File: config.mk
export PLATFORM = ihp-sg13g2
export DESIGN_NAME = lsu_mem_ctrl_flat
export DESIGN_NICKNAME = d
export VERILOG_FILES = /design/src/rtl/lsu_pkg.sv /design/src/rtl/lsu_mem_ctrl_if.sv /design/src/rtl/lsu_align.sv /design/src/rtl/lsu_mem_ctrl.sv /design/src/flat_wrapper.sv
export SDC_FILE = /design/constraint.sdc
export NUM_CORES = 1
export LEC_CHECK = 0
export BUFFER_PORTS_ARGS = -buffer_cell sg13g2_buf_2
export CAP_MARGIN = 30
export CORE_MARGIN = 20
export CORE_UTILIZATION = 45
export CTS_BUF_LIST = sg13g2_buf_4 sg13g2_buf_8
export CTS_CLUSTER_DIAMETER = 120
export DETAILED_ROUTE_END_ITERATION = 10
export GPL_TIMING_DRIVEN = 0
export PLACE_DENSITY_LB_ADDON = 0.25
export SYNTH_ARGS = -nofsm -noshare
export SYNTH_HDL_FRONTEND = slang
export SYNTH_HIERARCHICAL = 1
export SYNTH_SLANG_ARGS = --single-unit
File: constraint.sdc
create_clock -name CLK -period 8.4 [get_ports CLK]
set_input_delay 1.68 -clock CLK [delete_from_list [all_inputs] [get_ports CLK]]
set_output_delay 1.68 -clock CLK [all_outputs]
set_load 0.02 [all_outputs]
File: src/rtl/lsu_pkg.sv
// Shared types and helpers for the load/store sequencer.
// Access-size decode and alignment rules live here.
package lsu_pkg;

  typedef enum logic [2:0] {
    S_IDLE,
    S_RD,
    S_MERGE,
    S_WR,
    S_FIN
  } state_t;

  localparam logic [2:0] F3_B   = 3'b000;
  localparam logic [2:0] F3_H   = 3'b001;
  localparam logic [2:0] F3_W   = 3'b010;
  localparam logic [2:0] F3_D   = 3'b011;
  localparam logic [2:0] F3_BU  = 3'b100;
  localparam logic [2:0] F3_HU  = 3'b101;
  localparam logic [2:0] F3_WU  = 3'b110;
  localparam logic [2:0] F3_BAD = 3'b111;

  function automatic logic [3:0] size_bytes(
    input logic [2:0] f3
  );
    case (f3[1:0])
      2'b00:   return 4'd1;
      2'b01:   return 4'd2;
      2'b10:   return 4'd4;
      default: return 4'd8;
    endcase
  endfunction

  function automatic logic misaligned(
    input logic [2:0] f3,
    input logic [2:0] off
  );
    case (f3[1:0])
      2'b01:   return off[0];
      2'b10:   return off[1:0] != 2'b00;
      2'b11:   return off != 3'b000;
      default: return 1'b0;
    endcase
  endfunction

  function automatic logic illegal(
    input logic [2:0] f3,
    input logic       st
  );
    return (f3 == F3_BAD) || (st && f3[2]);
  endfunction

endpackage

File: src/rtl/lsu_mem_ctrl_if.sv
// Control-unit request side and data-memory side
// of the load/store sequencer.
interface lsu_mem_ctrl_if;

  logic        START;
  logic        IS_STORE;
  logic [2:0]  FUNCT3;
  logic [63:0] ADDR;
  logic [63:0] STORE_DATA;
  logic        BUSY;
  logic        DONE;
  logic        ERR;
  logic [63:0] MDR;
  logic [63:0] MEM_ADDR;
  logic        MEM_WR;
  logic [63:0] MEM_WDATA;
  logic [63:0] MEM_RDATA;

  modport master (
    output START, IS_STORE, FUNCT3,
    output ADDR, STORE_DATA, MEM_RDATA,
    input  BUSY, DONE, ERR, MDR,
    input  MEM_ADDR, MEM_WR, MEM_WDATA
  );

  modport slave (
    input  START, IS_STORE, FUNCT3,
    input  ADDR, STORE_DATA, MEM_RDATA,
    output BUSY, DONE, ERR, MDR,
    output MEM_ADDR, MEM_WR, MEM_WDATA
  );

endinterface

File: src/rtl/lsu_align.sv
// Byte lane select/extend for loads and byte merge
// for sub-word stores, both keyed by funct3 and offset.
module lsu_align
  import lsu_pkg::*;
(
  input  logic [2:0]  funct3,
  input  logic [2:0]  off,
  input  logic [63:0] data,
  input  logic [63:0] wdata,
  output logic [63:0] load_val,
  output logic [63:0] merged
);

  logic [5:0]  sh;
  logic [63:0] shifted;
  logic [63:0] wsh;
  logic [7:0]  base;
  logic [7:0]  mask;

  assign sh      = {off, 3'b000};
  assign shifted = data >> sh;
  assign wsh     = wdata << sh;
  assign base    = 8'((9'h1 << size_bytes(funct3)) - 9'h1);
  assign mask    = base << off;

  // Shift the addressed lane down and extend to 64 bits.
  always_comb begin
    load_val = shifted;
    case (funct3)
      F3_B:  load_val = {{56{shifted[7]}}, shifted[7:0]};
      F3_H:  load_val = {{48{shifted[15]}}, shifted[15:0]};
      F3_W:  load_val = {{32{shifted[31]}}, shifted[31:0]};
      F3_BU: load_val = {56'h0, shifted[7:0]};
      F3_HU: load_val = {48'h0, shifted[15:0]};
      F3_WU: load_val = {32'h0, shifted[31:0]};
      default: load_val = shifted;
    endcase
  end

  // Replace the covered byte lanes with shifted store data.
  always_comb begin
    merged = data;
    for (int i = 0; i < 8; i++) begin
      if (mask[i]) merged[i*8 +: 8] = wsh[i*8 +: 8];
    end
  end

endmodule

File: src/rtl/lsu_mem_ctrl.sv
// Load/store sequencer: RMW for sub-word stores,
// aligned/extended loads into the MDR.
module lsu_mem_ctrl
  import lsu_pkg::*;
#(
  parameter int MEM_LAT = 1
) (
  input logic         CLK,
  input logic         RESET,
  lsu_mem_ctrl_if.slave bus
);

  localparam int CW = (MEM_LAT > 1) ? $clog2(MEM_LAT) : 1;

  state_t state, nxt;

  logic [63:0]   addr_q;
  logic [63:0]   sdata_q;
  logic [63:0]   wbuf;
  logic [63:0]   mdr_q;
  logic [2:0]    f3_q;
  logic          st_q;
  logic          err_q;
  logic [CW-1:0] cnt;

  logic          err_in;
  logic          is_sd;
  logic          rd_last;
  logic          busy;
  logic [63:0]   align_in;
  logic [63:0]   load_val;
  logic [63:0]   merged;

  assign err_in = illegal(bus.FUNCT3, bus.IS_STORE)
               || misaligned(bus.FUNCT3, bus.ADDR[2:0]);
  assign is_sd   = bus.IS_STORE && (bus.FUNCT3 == F3_D);
  assign rd_last = cnt == CW'(MEM_LAT - 1);
  assign busy    = state != S_IDLE;

  assign align_in = (state == S_RD) ? bus.MEM_RDATA : wbuf;

  lsu_align u_align (
    .funct3   (f3_q),
    .off      (addr_q[2:0]),
    .data     (align_in),
    .wdata    (sdata_q),
    .load_val (load_val),
    .merged   (merged)
  );

  assign bus.BUSY      = busy;
  assign bus.DONE      = state == S_FIN;
  assign bus.ERR       = (state == S_FIN) && err_q;
  assign bus.MEM_WR    = state == S_WR;
  assign bus.MEM_WDATA = wbuf;
  assign bus.MDR       = mdr_q;
  assign bus.MEM_ADDR  = busy ? {addr_q[63:3], 3'b000} : '0;

  // State register.
  always_ff @(posedge CLK or posedge RESET) begin
    if (RESET) state <= S_IDLE;
    else       state <= nxt;
  end

  // Next-state decode.
  always_comb begin
    nxt = state;
    unique case (state)
      S_IDLE: begin
        if (bus.START) begin
          if (err_in)     nxt = S_FIN;
          else if (is_sd) nxt = S_WR;
          else            nxt = S_RD;
        end
      end
      S_RD:    if (rd_last) nxt = st_q ? S_MERGE : S_FIN;
      S_MERGE: nxt = S_WR;
      S_WR:    nxt = S_FIN;
      S_FIN:   nxt = S_IDLE;
      default: nxt = S_IDLE;
    endcase
  end

  // Request latches, RD counter, write buffer and MDR.
  always_ff @(posedge CLK or posedge RESET) begin
    if (RESET) begin
      addr_q  <= '0;
      sdata_q <= '0;
      f3_q    <= '0;
      st_q    <= 1'b0;
      err_q   <= 1'b0;
      cnt     <= '0;
      wbuf    <= '0;
      mdr_q   <= '0;
    end else begin
      if (state == S_IDLE && bus.START) begin
        addr_q  <= bus.ADDR;
        sdata_q <= bus.STORE_DATA;
        f3_q    <= bus.FUNCT3;
        st_q    <= bus.IS_STORE;
        err_q   <= err_in;
        cnt     <= '0;
        if (is_sd && !err_in) wbuf <= bus.STORE_DATA;
      end
      if (state == S_RD) begin
        cnt <= cnt + CW'(1);
        if (rd_last) begin
          if (st_q) wbuf  <= bus.MEM_RDATA;
          else      mdr_q <= load_val;
        end
      end
      if (state == S_MERGE) wbuf <= merged;
    end
  end

endmodule
File: src/flat_wrapper.sv
// flat-port wrapper written by rule: the top's interface ports become plain ports
module lsu_mem_ctrl_flat import lsu_pkg::*;
#(
  parameter int MEM_LAT = 1
)
  (CLK, RESET, bus_START, bus_IS_STORE, bus_FUNCT3, bus_ADDR, bus_STORE_DATA, bus_MEM_RDATA, bus_BUSY, bus_DONE, bus_ERR, bus_MDR, bus_MEM_ADDR, bus_MEM_WR, bus_MEM_WDATA);
  lsu_mem_ctrl_if bus_i ();
  input logic CLK;
  input logic RESET;
  input wire logic [$bits(bus_i.START)-1:0] bus_START;
  input wire logic [$bits(bus_i.IS_STORE)-1:0] bus_IS_STORE;
  input wire logic [$bits(bus_i.FUNCT3)-1:0] bus_FUNCT3;
  input wire logic [$bits(bus_i.ADDR)-1:0] bus_ADDR;
  input wire logic [$bits(bus_i.STORE_DATA)-1:0] bus_STORE_DATA;
  input wire logic [$bits(bus_i.MEM_RDATA)-1:0] bus_MEM_RDATA;
  output wire logic [$bits(bus_i.BUSY)-1:0] bus_BUSY;
  output wire logic [$bits(bus_i.DONE)-1:0] bus_DONE;
  output wire logic [$bits(bus_i.ERR)-1:0] bus_ERR;
  output wire logic [$bits(bus_i.MDR)-1:0] bus_MDR;
  output wire logic [$bits(bus_i.MEM_ADDR)-1:0] bus_MEM_ADDR;
  output wire logic [$bits(bus_i.MEM_WR)-1:0] bus_MEM_WR;
  output wire logic [$bits(bus_i.MEM_WDATA)-1:0] bus_MEM_WDATA;
  assign bus_i.START = bus_START;
  assign bus_i.IS_STORE = bus_IS_STORE;
  assign bus_i.FUNCT3 = bus_FUNCT3;
  assign bus_i.ADDR = bus_ADDR;
  assign bus_i.STORE_DATA = bus_STORE_DATA;
  assign bus_i.MEM_RDATA = bus_MEM_RDATA;
  assign bus_BUSY = bus_i.BUSY;
  assign bus_DONE = bus_i.DONE;
  assign bus_ERR = bus_i.ERR;
  assign bus_MDR = bus_i.MDR;
  assign bus_MEM_ADDR = bus_i.MEM_ADDR;
  assign bus_MEM_WR = bus_i.MEM_WR;
  assign bus_MEM_WDATA = bus_i.MEM_WDATA;
  lsu_mem_ctrl #(.MEM_LAT(MEM_LAT)) u_core (.CLK(CLK), .RESET(RESET), .bus(bus_i));
endmodule
==> results of run 1 <==
## power by group
| group | internal, mW | total, mW | switching (mW) |
|---|---|---|---|
| combinational | 2.07 | 4.68 | 2.60 |
| clock | 0.432 | 0.783 | 0.349 |
| sequential | 2.57 | 2.89 | 0.319 |
## synthesized netlist by cell type (2+ instances only)
cell type,count
nor3_2,3
inv_1,13
a21oi_1,53
nand4_1,2
buf_4,14
and2_1,99
buf_16,6
a21oi_2,2
or2_1,12
nand2_1,214
buf_1,63
mux2_1,337
mux4_1,28
a221oi_1,10
o21ai_1,135
nand3_1,77
nand2b_1,22
a21o_1,65
nor3_1,5
a22oi_1,101
nor2b_1,66
dfrbpq_1,265
buf_2,62
buf_8,28
nor2_1,105
## stage by stage
| stage | util [%] | instances | power [mW] | worst slack [ps] |
|---|---|---|---|---|
| 2_1_floorplan | - | 1795 | 5.79 | 2040 |
| 3_3_place_gp | 51.4 | 2186 | 7.22 | 190 |
| 3_5_place_dp | 53.5 | 2380 | 7.45 | 4770 |
| 4_1_cts | 55.3 | 2431 | 8.23 | 5000 |
| 5_1_grt | 55.3 | 2431 | 8.68 | 4890 |
| 6_report | 55.3 | 2431 | 8.35 | 5030 |
## layout make-up
type                       instances  area, sq um
sequential                       265        13000
timing repair buffer             585         4960
inverter                          13         70.8
clock buffer                      49         1160
tie                                3         21.8
buffer                           173         2160
fill                            3802        30300
multi-input combinational       1341        16000
clock inverter                     2         23.6
## tightest hold or removal path, stage by stage (launching register included)
cell      delay [ps]
dfrbpq_1         190
nand2_1           40
o21ai_1           40
## state kept, by name (all words and copies together) (netlist names)
register              count
u_core/err_q              1
u_core/st_q               1
u_core/f3_q               3
u_core/sdata_q           64
u_core/bus.MDR           64
u_core/bus.MEM_WDATA     64
u_core/cnt                1
u_core/state              3
u_core/addr_q            64
## cell families after synthesis
group / after synthesis
buffers and inverters: 186
AOI/OAI and AO/OA: 366
and+or+nand+nor: 609
DFF: 265
other: 1
muxes: 366
## final timing paths
check	from	end	slack, ps	cells past startpoint
min in group asynchronous	RESET	u_core/state[2]	2020	4
min	u_core/bus.MEM_WDATA[41]	u_core/bus.MEM_WDATA[41]	300	2
max in group asynchronous	RESET	u_core/sdata_q[37]	5250	8
max reg2reg	u_core/state[1]	u_core/bus.MDR[45]	5300	18
max	bus_FUNCT3[2]	u_core/bus.MEM_WDATA[57]	5030	10
min reg2reg	u_core/bus.MEM_WDATA[41]	u_core/bus.MEM_WDATA[41]	300	2
## metal layers
layer | track usage, % | vias to the layer above | routed length [microns]
Metal1 | - | 7822 | -
Metal4 | 1.65 | 95 | 9430
Metal3 | 24.6 | 1151 | 49300
Metal2 | 32.4 | 8126 | 45800
Metal5 | 0.0923 | - | 816
## cell usage in the layout (no fill, tap or decap), types with 2 or more instances in the layout
cell / instances
a22oi_1: 101
nand3_1: 77
nor3_2: 3
dfrbpq_1: 265
buf_1: 257
a21oi_1: 53
nand2b_1: 22
a21oi_2: 2
inv_1: 14
buf_2: 453
buf_4: 14
and2_1: 99
or2_1: 12
nor3_1: 5
mux4_1: 28
buf_16: 6
buf_8: 77
mux2_1: 337
nand4_1: 2
o21ai_1: 135
tielo: 3
nor2b_1: 66
a221oi_1: 10
nand2_1: 214
a21o_1: 65
nor2_1: 105
==> flow_metrics.tcl, run 1 <==
set metrics [dict create \
    hold_buffers 0 \
    cts.htree.levels 3 \
    critPathArrivalTime_ps 3530 \
    track_usage_pct 14.5 \
    fin_crit_sh_pct 40.2 \
    max_freq_mhz 296 \
    portBuffers 391 \
    ctsResizeCount 0 \
    crit_top_cell "buf_1" \
    yosysTopAreaCellShare_pct 41.6 \
    start_kind "input port" \
    numCtsBuffers 43 \
    synth.area.mux_share_pct 23.1 \
    hold_viol 0 \
    ys.flop_type "dfrbpq_1" \
    syn_inst 1793 \
    crit_chain "buf_2 -> or2_1 -> nor4_1 -> and2_1 -> buf_8 -> buf_1 -> buf_4 -> buf_1 -> a22oi_1 -> o21ai_1" \
    crit_buf_inv 5 \
    rsz0062_at_grt "no" \
    root_buffer "buf_8" \
    yosys.area_share.simple_pct 16.0 \
    coreArea_sq_um 67600 \
    cap_viol_max_count 0 \
    cp_max_fo 8 \
    slowest_delay_ps 340 \
    critPathCaptureType "register" \
    syn_to_final_growth_pct 19.7 \
    clock_path_buffers 3 \
    drtAntennaViolNets 0 \
    well_tap_count 0 \
    fin_skew_ps 20.6 \
    netlist-cell-type-count 31 \
    period_needed_ps 3370 \
    grt_start_max_net_pins 9 \
    setup_tns_ps 0 \
    post_dp_cell_area_sq_um 36200 \
    routed_wl_microns 105000 \
    cp_slowest_cell "nor4_1" \
    hold_slack_ps 300 \
    synthesis.area_sq_um 31200 \
    hp-class "register to register" \
    io-pin-count 395 \
    wl_per_cell_microns 43.3 \
    vias_per_cell 7.07 \
    leakagePower_nw 2130 \
    synthTopCellsByArea "dfrbpq_1 (42%), mux2_1 (20%), nand2_1 (5.0%)" \
    required_ps 8560 \
    yosysTopAreaCell "dfrbpq_1" \
    antenna_found_initial 0 \
    grt_pass1_vias 17200 \
    layout.nets 2624 \
    slew_viol_final 0 \
    ir_worst_vdd_uv 6960 \
    synth_comb_area_leader "multiplexers" \
    drv_fanout 0 \
    dieArea_sq_um 92000 \
    drc 0 \
    syn-mean-instance-area_sq_um 17.4 \
    die_x_microns 303 \
    firstDrtPassIters 5 \
    path_class "input port to register" \
    finalSetupViolCount 0 \
    vias 17200 \
    status "finished, final reports clean" \
    worst_pin_slew_ps 423 \
    dp_hpwl_microns 88800 \
    rows 68 \
    synth_compound_area_share_pct 12.2 \
    antenna_cells 0 \
    cts_setup_buffers 0 \
    cts_sinks 265 \
    place_congestion 0.620 \
    grt_overflow_total 0 \
    synthXorXnorAreaFrac_pct 0 \
    insertion_delay_ps 310 \
    cp_top_family "buffers and inverters" \
    synth-seq-area-share_pct 41.6 \
    drt_first_iter_violations 1716 \
    cts_tree "built" \
    die_h_microns 303 \
    ys_ff_latch 265 \
    relSlewSlack_pct 83.1 \
    grt_pass1_wl_microns 147000 \
    fin_area_sq_um 37400 \
    clk_pin_slew_ps 30 \
    start_util_pct 46.2 \
    yosys_warnings 5 \
    drive_gt1_share_pct 23.0 \
    power.density_nw_per_um2 223 \
]
Note: power is estimated with default switching activity, not from simulation.
==> inputs of run 2 (changes only) <==
==> constraint.sdc (replaced) <==
create_clock -name CLK -period 3 [get_ports CLK]
set_input_delay 0.6 -clock CLK [delete_from_list [all_inputs] [get_ports CLK]]
set_output_delay 0.6 -clock CLK [all_outputs]
set_load 0.02 [all_outputs]
==> run 2 against run 1 <==
Hold slack got worse by 2.1 ps. Sequential power grew to 2.8 times the previous value. Combinational power rose to 2.8 times the previous value. Die area unchanged. Cell count stayed put. Clock skew decreased by 7.3 ps. Flip-flop and latch count is the same.
==> flow_metrics.tcl, run 2 (same netlist as run 1, synthesis figures left out) <==
set metrics [dict create \
    cts.htree.levels 3 \
    grt_pass1_wl_microns 146000 \
    swShare_pct 39.0 \
    routed_wl_microns 105000 \
    drive_gt1_share_pct 23.4 \
    hold_buffers 0 \
    crit_start "u_core/addr_q[0]" \
    insertion_delay_ps 300 \
    fin_crit_sh_pct 97.5 \
    finalSetupViolCount 0 \
    place_congestion 0.622 \
    required_ps 3180 \
    wl_per_cell_microns 43.0 \
    firstDrtPassIters 6 \
    track_usage_pct 14.3 \
    total_power_mw 23.3 \
    start_util_pct 46.2 \
    grt_pass1_vias 16900 \
    leakagePower_nw 2140 \
    power.switching_mw 9.11 \
    hp-class "register to register" \
    hold_viol 0 \
    drt_first_iter_violations 1800 \
    power.density_nw_per_um2 624 \
    crit_top_cell "buf_1" \
    root_buffer "buf_8" \
    antenna_found_initial 0 \
    nFillCells 3745 \
    regArea_sq_um 13000 \
    crit_buf_inv 8 \
    clk_pin_slew_ps 40 \
    final_common_cell "buf_2" \
    die_x_microns 303 \
    crit_path_end "u_core/bus.MEM_WDATA[41]" \
    period_needed_ps 2920 \
    timing.rr.end "u_core/bus.MEM_WDATA[41]" \
    well_tap_count 0 \
    portBuffers 391 \
    multi_input_area_sq_um 16000 \
    critPathCaptureType "register" \
    drtAntennaViolNets 0 \
    grt_start_max_net_pins 9 \
    syn_to_final_growth_pct 19.8 \
    rsz0062_at_grt "no" \
    power.share.clock_pct 9.4 \
    rows 68 \
    slew_viol_final 0 \
    vias 17200 \
    seqPwrFrac_pct 34.6 \
    antenna_cells 0 \
    timing.rr.start "u_core/addr_q[0]" \
    dieArea_sq_um 92000 \
    drc 0 \
    final_cell_mix "buf_2 (460), mux2_1 (335), dfrbpq_1 (265), buf_1 (249), nand2_1 (214)" \
    clock_path_buffers 3 \
    grt_overflow_total 0 \
    ir_worst_vdd_uv 14300 \
    hold_slack_ps 297 \
    die_h_microns 303 \
    fin_area_sq_um 37400 \
    fin_skew_ps 13.3 \
    worst_pin_slew_ps 448 \
    dp_hpwl_microns 87700 \
    relSlewSlack_pct 82.2 \
    cp_max_fo 8 \
    comb_power_share_pct 56.0 \
    path_class "register to register" \
    vias_per_cell 7.07 \
    p_int_mw 14.2 \
    slowest_delay_ps 380 \
    cts_tree "built" \
    cp_slowest_cell "buf_1" \
    layout.nets 2624 \
    r2r_slack_ps 80 \
    cp_top_family "buffers and inverters" \
    status "finished, final reports clean" \
    r2r_cells 13 \
    coreArea_sq_um 67600 \
    start_kind "register" \
    max_freq_mhz 342 \
    cts_sinks 265 \
    critPathArrivalTime_ps 3100 \
    numCtsBuffers 43 \
    setup_tns_ps 0 \
    cap_viol_max_count 0 \
    post_dp_cell_area_sq_um 36200 \
    crit_cells 13 \
    crit_chain "buf_16 -> buf_1 -> buf_4 -> buf_1 -> buf_2 -> buf_1 -> buf_2 -> buf_1 -> mux4_1 -> a22oi_1 -> a21oi_1 -> nor2_1 -> o21ai_1" \
    io-pin-count 395 \
    drv_fanout 0 \
]
[run 2: cell count changes in the layout (fill, tap and decap cells not counted)]
cell / previous run / this run
buf_4: 14 / 15
inv_4: 0 / 1
inv_1: 14 / 13
buf_1: 257 / 249
mux2_2: 1 / 3
mux2_1: 337 / 335
buf_2: 453 / 460
[run 2: what timing repair did]
| item | in CTS | in global routing |
|---|---|---|
| endpoints found under the setup margin | 10 | 40 |
| setup buffers | 0 | 2 |
| resized for setup | 2 | 9 |
[run 2: power by group through the flow]
stage / Sequential [mW] / Clock, mW / Combinational [mW]
floorplan: 8.19 / 0 / 7.95
detailed placement: 8.11 / 0 / 12.7
finish: 8.08 / 2.18 / 13.1
CTS: 8.07 / 2.17 / 12.8
global placement: 8.09 / 0 / 12.0
global route: 8.21 / 2.30 / 13.8
[run 2: routing by layer]
| metal | share of wire, % | routed length (microns) | GRT usage, % |
|---|---|---|---|
| Metal5 | 1.4 | 1480 | 0.495 |
| Metal4 | 8.6 | 9040 | 1.30 |
| Metal3 | 46 | 48600 | 23.9 |
| Metal2 | 43 | 45500 | 32.4 |
[run 2: final cells by class]
class                      count  area share [%]
tie                            3          0.0582
clock inverter                 2          0.0631
multi-input combinational   1341            42.8
clock buffer                  49            3.09
inverter                      13           0.204
buffer                       173            5.78
sequential                   265            34.7
timing repair buffer         585            13.3
[run 2: worst min-delay path: stages (launching register included)]
cell	delay (ps)
dfrbpq_1	180
nand2_1	40
o21ai_1	40
[run 2: through the flow]
step,cells,utilization [%],worst slack (ps)
3_3_place_gp,2186,51.4,367
2_1_floorplan,1795,-,1020
3_5_place_dp,2378,53.5,-8.26
5_1_grt,2431,55.3,7.94
4_1_cts,2429,55.2,25.2
6_report,2431,55.3,76.4
[run 2: worst min path at each step]
| stage | from | end | slack (ps) | cells after the start |
|---|---|---|---|---|
| after floorplan | u_core/err_q | u_core/err_q | 260 | 2 |
| after global placement | u_core/err_q | u_core/err_q | 280 | 2 |
| after detailed placement | u_core/err_q | u_core/err_q | 280 | 2 |
| after CTS | u_core/err_q | u_core/err_q | 290 | 2 |
| after global routing | u_core/bus.MEM_WDATA[20] | u_core/bus.MEM_WDATA[20] | 310 | 2 |
| final | u_core/err_q | u_core/err_q | 300 | 2 |
==> inputs of run 3 (changes only) <==
--- a/config.mk
+++ b/config.mk
@@ -14,6 +14,8 @@
 export DETAILED_ROUTE_END_ITERATION = 10
 export GPL_TIMING_DRIVEN = 0
 export PLACE_DENSITY_LB_ADDON = 0.25
+export RECOVER_POWER = 100
+export SKIP_LAST_GASP = 1
 export SYNTH_ARGS = -nofsm -noshare
 export SYNTH_HDL_FRONTEND = slang
 export SYNTH_HIERARCHICAL = 1
==> run 3 against run 2 <==
Final area down 2.1%. Critical endpoint unchanged. Non-clock buffer count did not move. Global-route usage did not move. Register-to-register slack lost 20 ps. Combinational power down 5%. Clock-buffer cell count unchanged. Hold slack worse by 0.86 ps. First-iteration DRC count decreased by 5.5%. Via count grew 0.40%. Flip-flop and latch count stayed put. Highest routed layer unchanged.
==> flow_metrics.tcl, run 3 (same netlist as run 1, synthesis figures left out) <==
set metrics [dict create \
    slew_viol_final 0 \
    start_util_pct 46.2 \
    ir_worst_vdd_uv 14300 \
    cts_tree "built" \
    period_needed_ps 2950 \
    status "finished, final reports clean" \
    final_core_util_pct 54.1 \
    power.switching_mw 9.05 \
    path_class "register to register" \
    cts_sinks 265 \
    drv_fanout 0 \
    cp_top_family "buffers and inverters" \
    r2r_slack_ps 50 \
    min_to "u_core/err_q" \
    cp_slowest_cell "buf_1" \
    wl_per_cell_microns 42.9 \
    well_tap_count 0 \
    crit_top_cell "buf_1" \
    slowest_delay_ps 400 \
    track_usage_pct 14.3 \
    timing.rr.end "u_core/bus.MEM_WDATA[41]" \
    hold_path.startpoint "u_core/err_q" \
    grt_start_max_net_pins 9 \
    cts.htree.levels 3 \
    worst_pin_slew_ps 454 \
    antenna_cells 0 \
    seqPwrFrac_pct 35.4 \
    hold_viol 0 \
    io-pin-count 395 \
    nFillCells 3878 \
    rsz0062_at_grt "no" \
    comb_power_share_pct 55.0 \
    hp-class "register to register" \
    worstHoldPathCells 2 \
    fin_skew_ps 13.3 \
    grt_pass1_vias 16900 \
    leakagePower_nw 2150 \
    fin_crit_sh_pct 98.2 \
    power.density_nw_per_um2 622 \
    root_buffer "buf_8" \
    start_kind "register" \
    drt_first_iter_violations 1701 \
    cap_viol_max_count 0 \
    dieArea_sq_um 92000 \
    firstDrtPassIters 5 \
    layout.nets 2624 \
    drc 0 \
    die_h_microns 303 \
    timing.rr.start "u_core/addr_q[0]" \
    rows 68 \
    clk_pin_slew_ps 40 \
    crit_buf_inv 8 \
    syn_to_final_growth_pct 17.3 \
    routed_wl_microns 104000 \
    r2r_cells 13 \
    power.share.clock_pct 9.6 \
    grt_overflow_total 0 \
    critPathCaptureType "register" \
    finalSetupViolCount 0 \
    max_freq_mhz 339 \
    critPathArrivalTime_ps 3120 \
    vias_per_cell 7.10 \
    drtAntennaViolNets 0 \
    cp_max_fo 8 \
    p_int_mw 13.7 \
    clock_path_buffers 3 \
    final_common_cell "buf_1" \
    vias 17300 \
    swShare_pct 39.7 \
    relSlewSlack_pct 81.9 \
    numCtsBuffers 43 \
    drive_gt1_share_pct 14.0 \
    insertion_delay_ps 300 \
    die_x_microns 303 \
    required_ps 3180 \
    portBuffers 391 \
    dp_hpwl_microns 87700 \
    grt_pass1_wl_microns 146000 \
    antenna_found_initial 0 \
    regArea_sq_um 13000 \
    final_cell_mix "buf_1 (474), mux2_1 (335), dfrbpq_1 (265), buf_2 (257), nand2_1 (214)" \
    layout.cells.non_filler 2431 \
    multi_input_area_sq_um 16000 \
    coreArea_sq_um 67600 \
    place_congestion 0.622 \
    placed_cells 2378 \
    crit_chain "buf_16 -> buf_1 -> buf_1 -> buf_1 -> buf_1 -> buf_1 -> buf_1 -> buf_1 -> mux4_1 -> a22oi_1 -> a21oi_1 -> nor2_1 -> o21ai_1" \
]
run 3: worst register-to-register path, delay by kind of cell, from the launching register on:
family          cells  stage delay (ps)
flops               1              290
buf+inv             8             1720
compound gates      3              350
simple gates        1              110
mux                 1              330
run 3: area by class of cell:
| cell class | instances | area share, % |
|---|---|---|
| inverter | 13 | 0.208 |
| timing repair buffer | 585 | 12.6 |
| clock inverter | 2 | 0.0644 |
| tie | 3 | 0.0595 |
| clock buffer | 49 | 3.16 |
| buffer | 173 | 4.77 |
| sequential | 265 | 35.5 |
| multi-input combinational | 1341 | 43.7 |
run 3: worst max path at each step:
stage / end / from / cells past startpoint / slack (ps)
2_1_floorplan: u_core/bus.MDR[41] / u_core/state[0] / 15 / 1020
3_3_place_gp: u_core/bus.MDR[1] / RESET / 2 / 370
3_5_place_dp: u_core/bus.MDR[44] / u_core/state[0] / 18 / -8
4_1_cts: u_core/bus.MDR[44] / u_core/state[1] / 18 / 30
5_1_grt: u_core/bus.MEM_WDATA[40] / u_core/addr_q[0] / 15 / 20
6_report: u_core/bus.MEM_WDATA[41] / u_core/addr_q[0] / 13 / 50
run 3: timing repair:
| item | CTS | global route |
|---|---|---|
| hold buffers | 0 | 0 |
| endpoints found under the setup margin | 10 | 40 |
| gates resized for setup | 2 | 9 |
| pin swaps | 0 | 0 |
| setup buffers | 0 | 2 |
run 3: metal layers:
layer	up-vias	global-route usage, %	wire (microns)
Metal3	1143	23.9	48400
Metal2	8198	32.4	45700
Metal1	7819	-	-
Metal4	107	1.30	8710
Metal5	-	0.495	1620
run 3: per-stage QoR:
stage	hold slack (ps)	TNS (ps)	total power, mW	area (sq um)	setup WS [ps]
after floorplan	262	0	16.1	31200	1020
after CTS	294	0	23.0	37400	25.2
after global routing	305	0	23.7	36600	23.6
after global placement	280	0	20.1	34800	367
final	297	0	22.8	36600	53.5
after detailed placement	285	-9.99	20.8	36200	-8.26
run 3: power by group through the flow:
| stage | sequential, mW | clock [mW] | combinational [mW] |
|---|---|---|---|
| after CTS | 8.07 | 2.17 | 12.8 |
| final | 8.07 | 2.18 | 12.5 |
| after floorplan | 8.19 | 0 | 7.95 |
| after detailed placement | 8.11 | 0 | 12.7 |
| after global placement | 8.09 | 0 | 12.0 |
| after global routing | 8.20 | 2.30 | 13.2 |
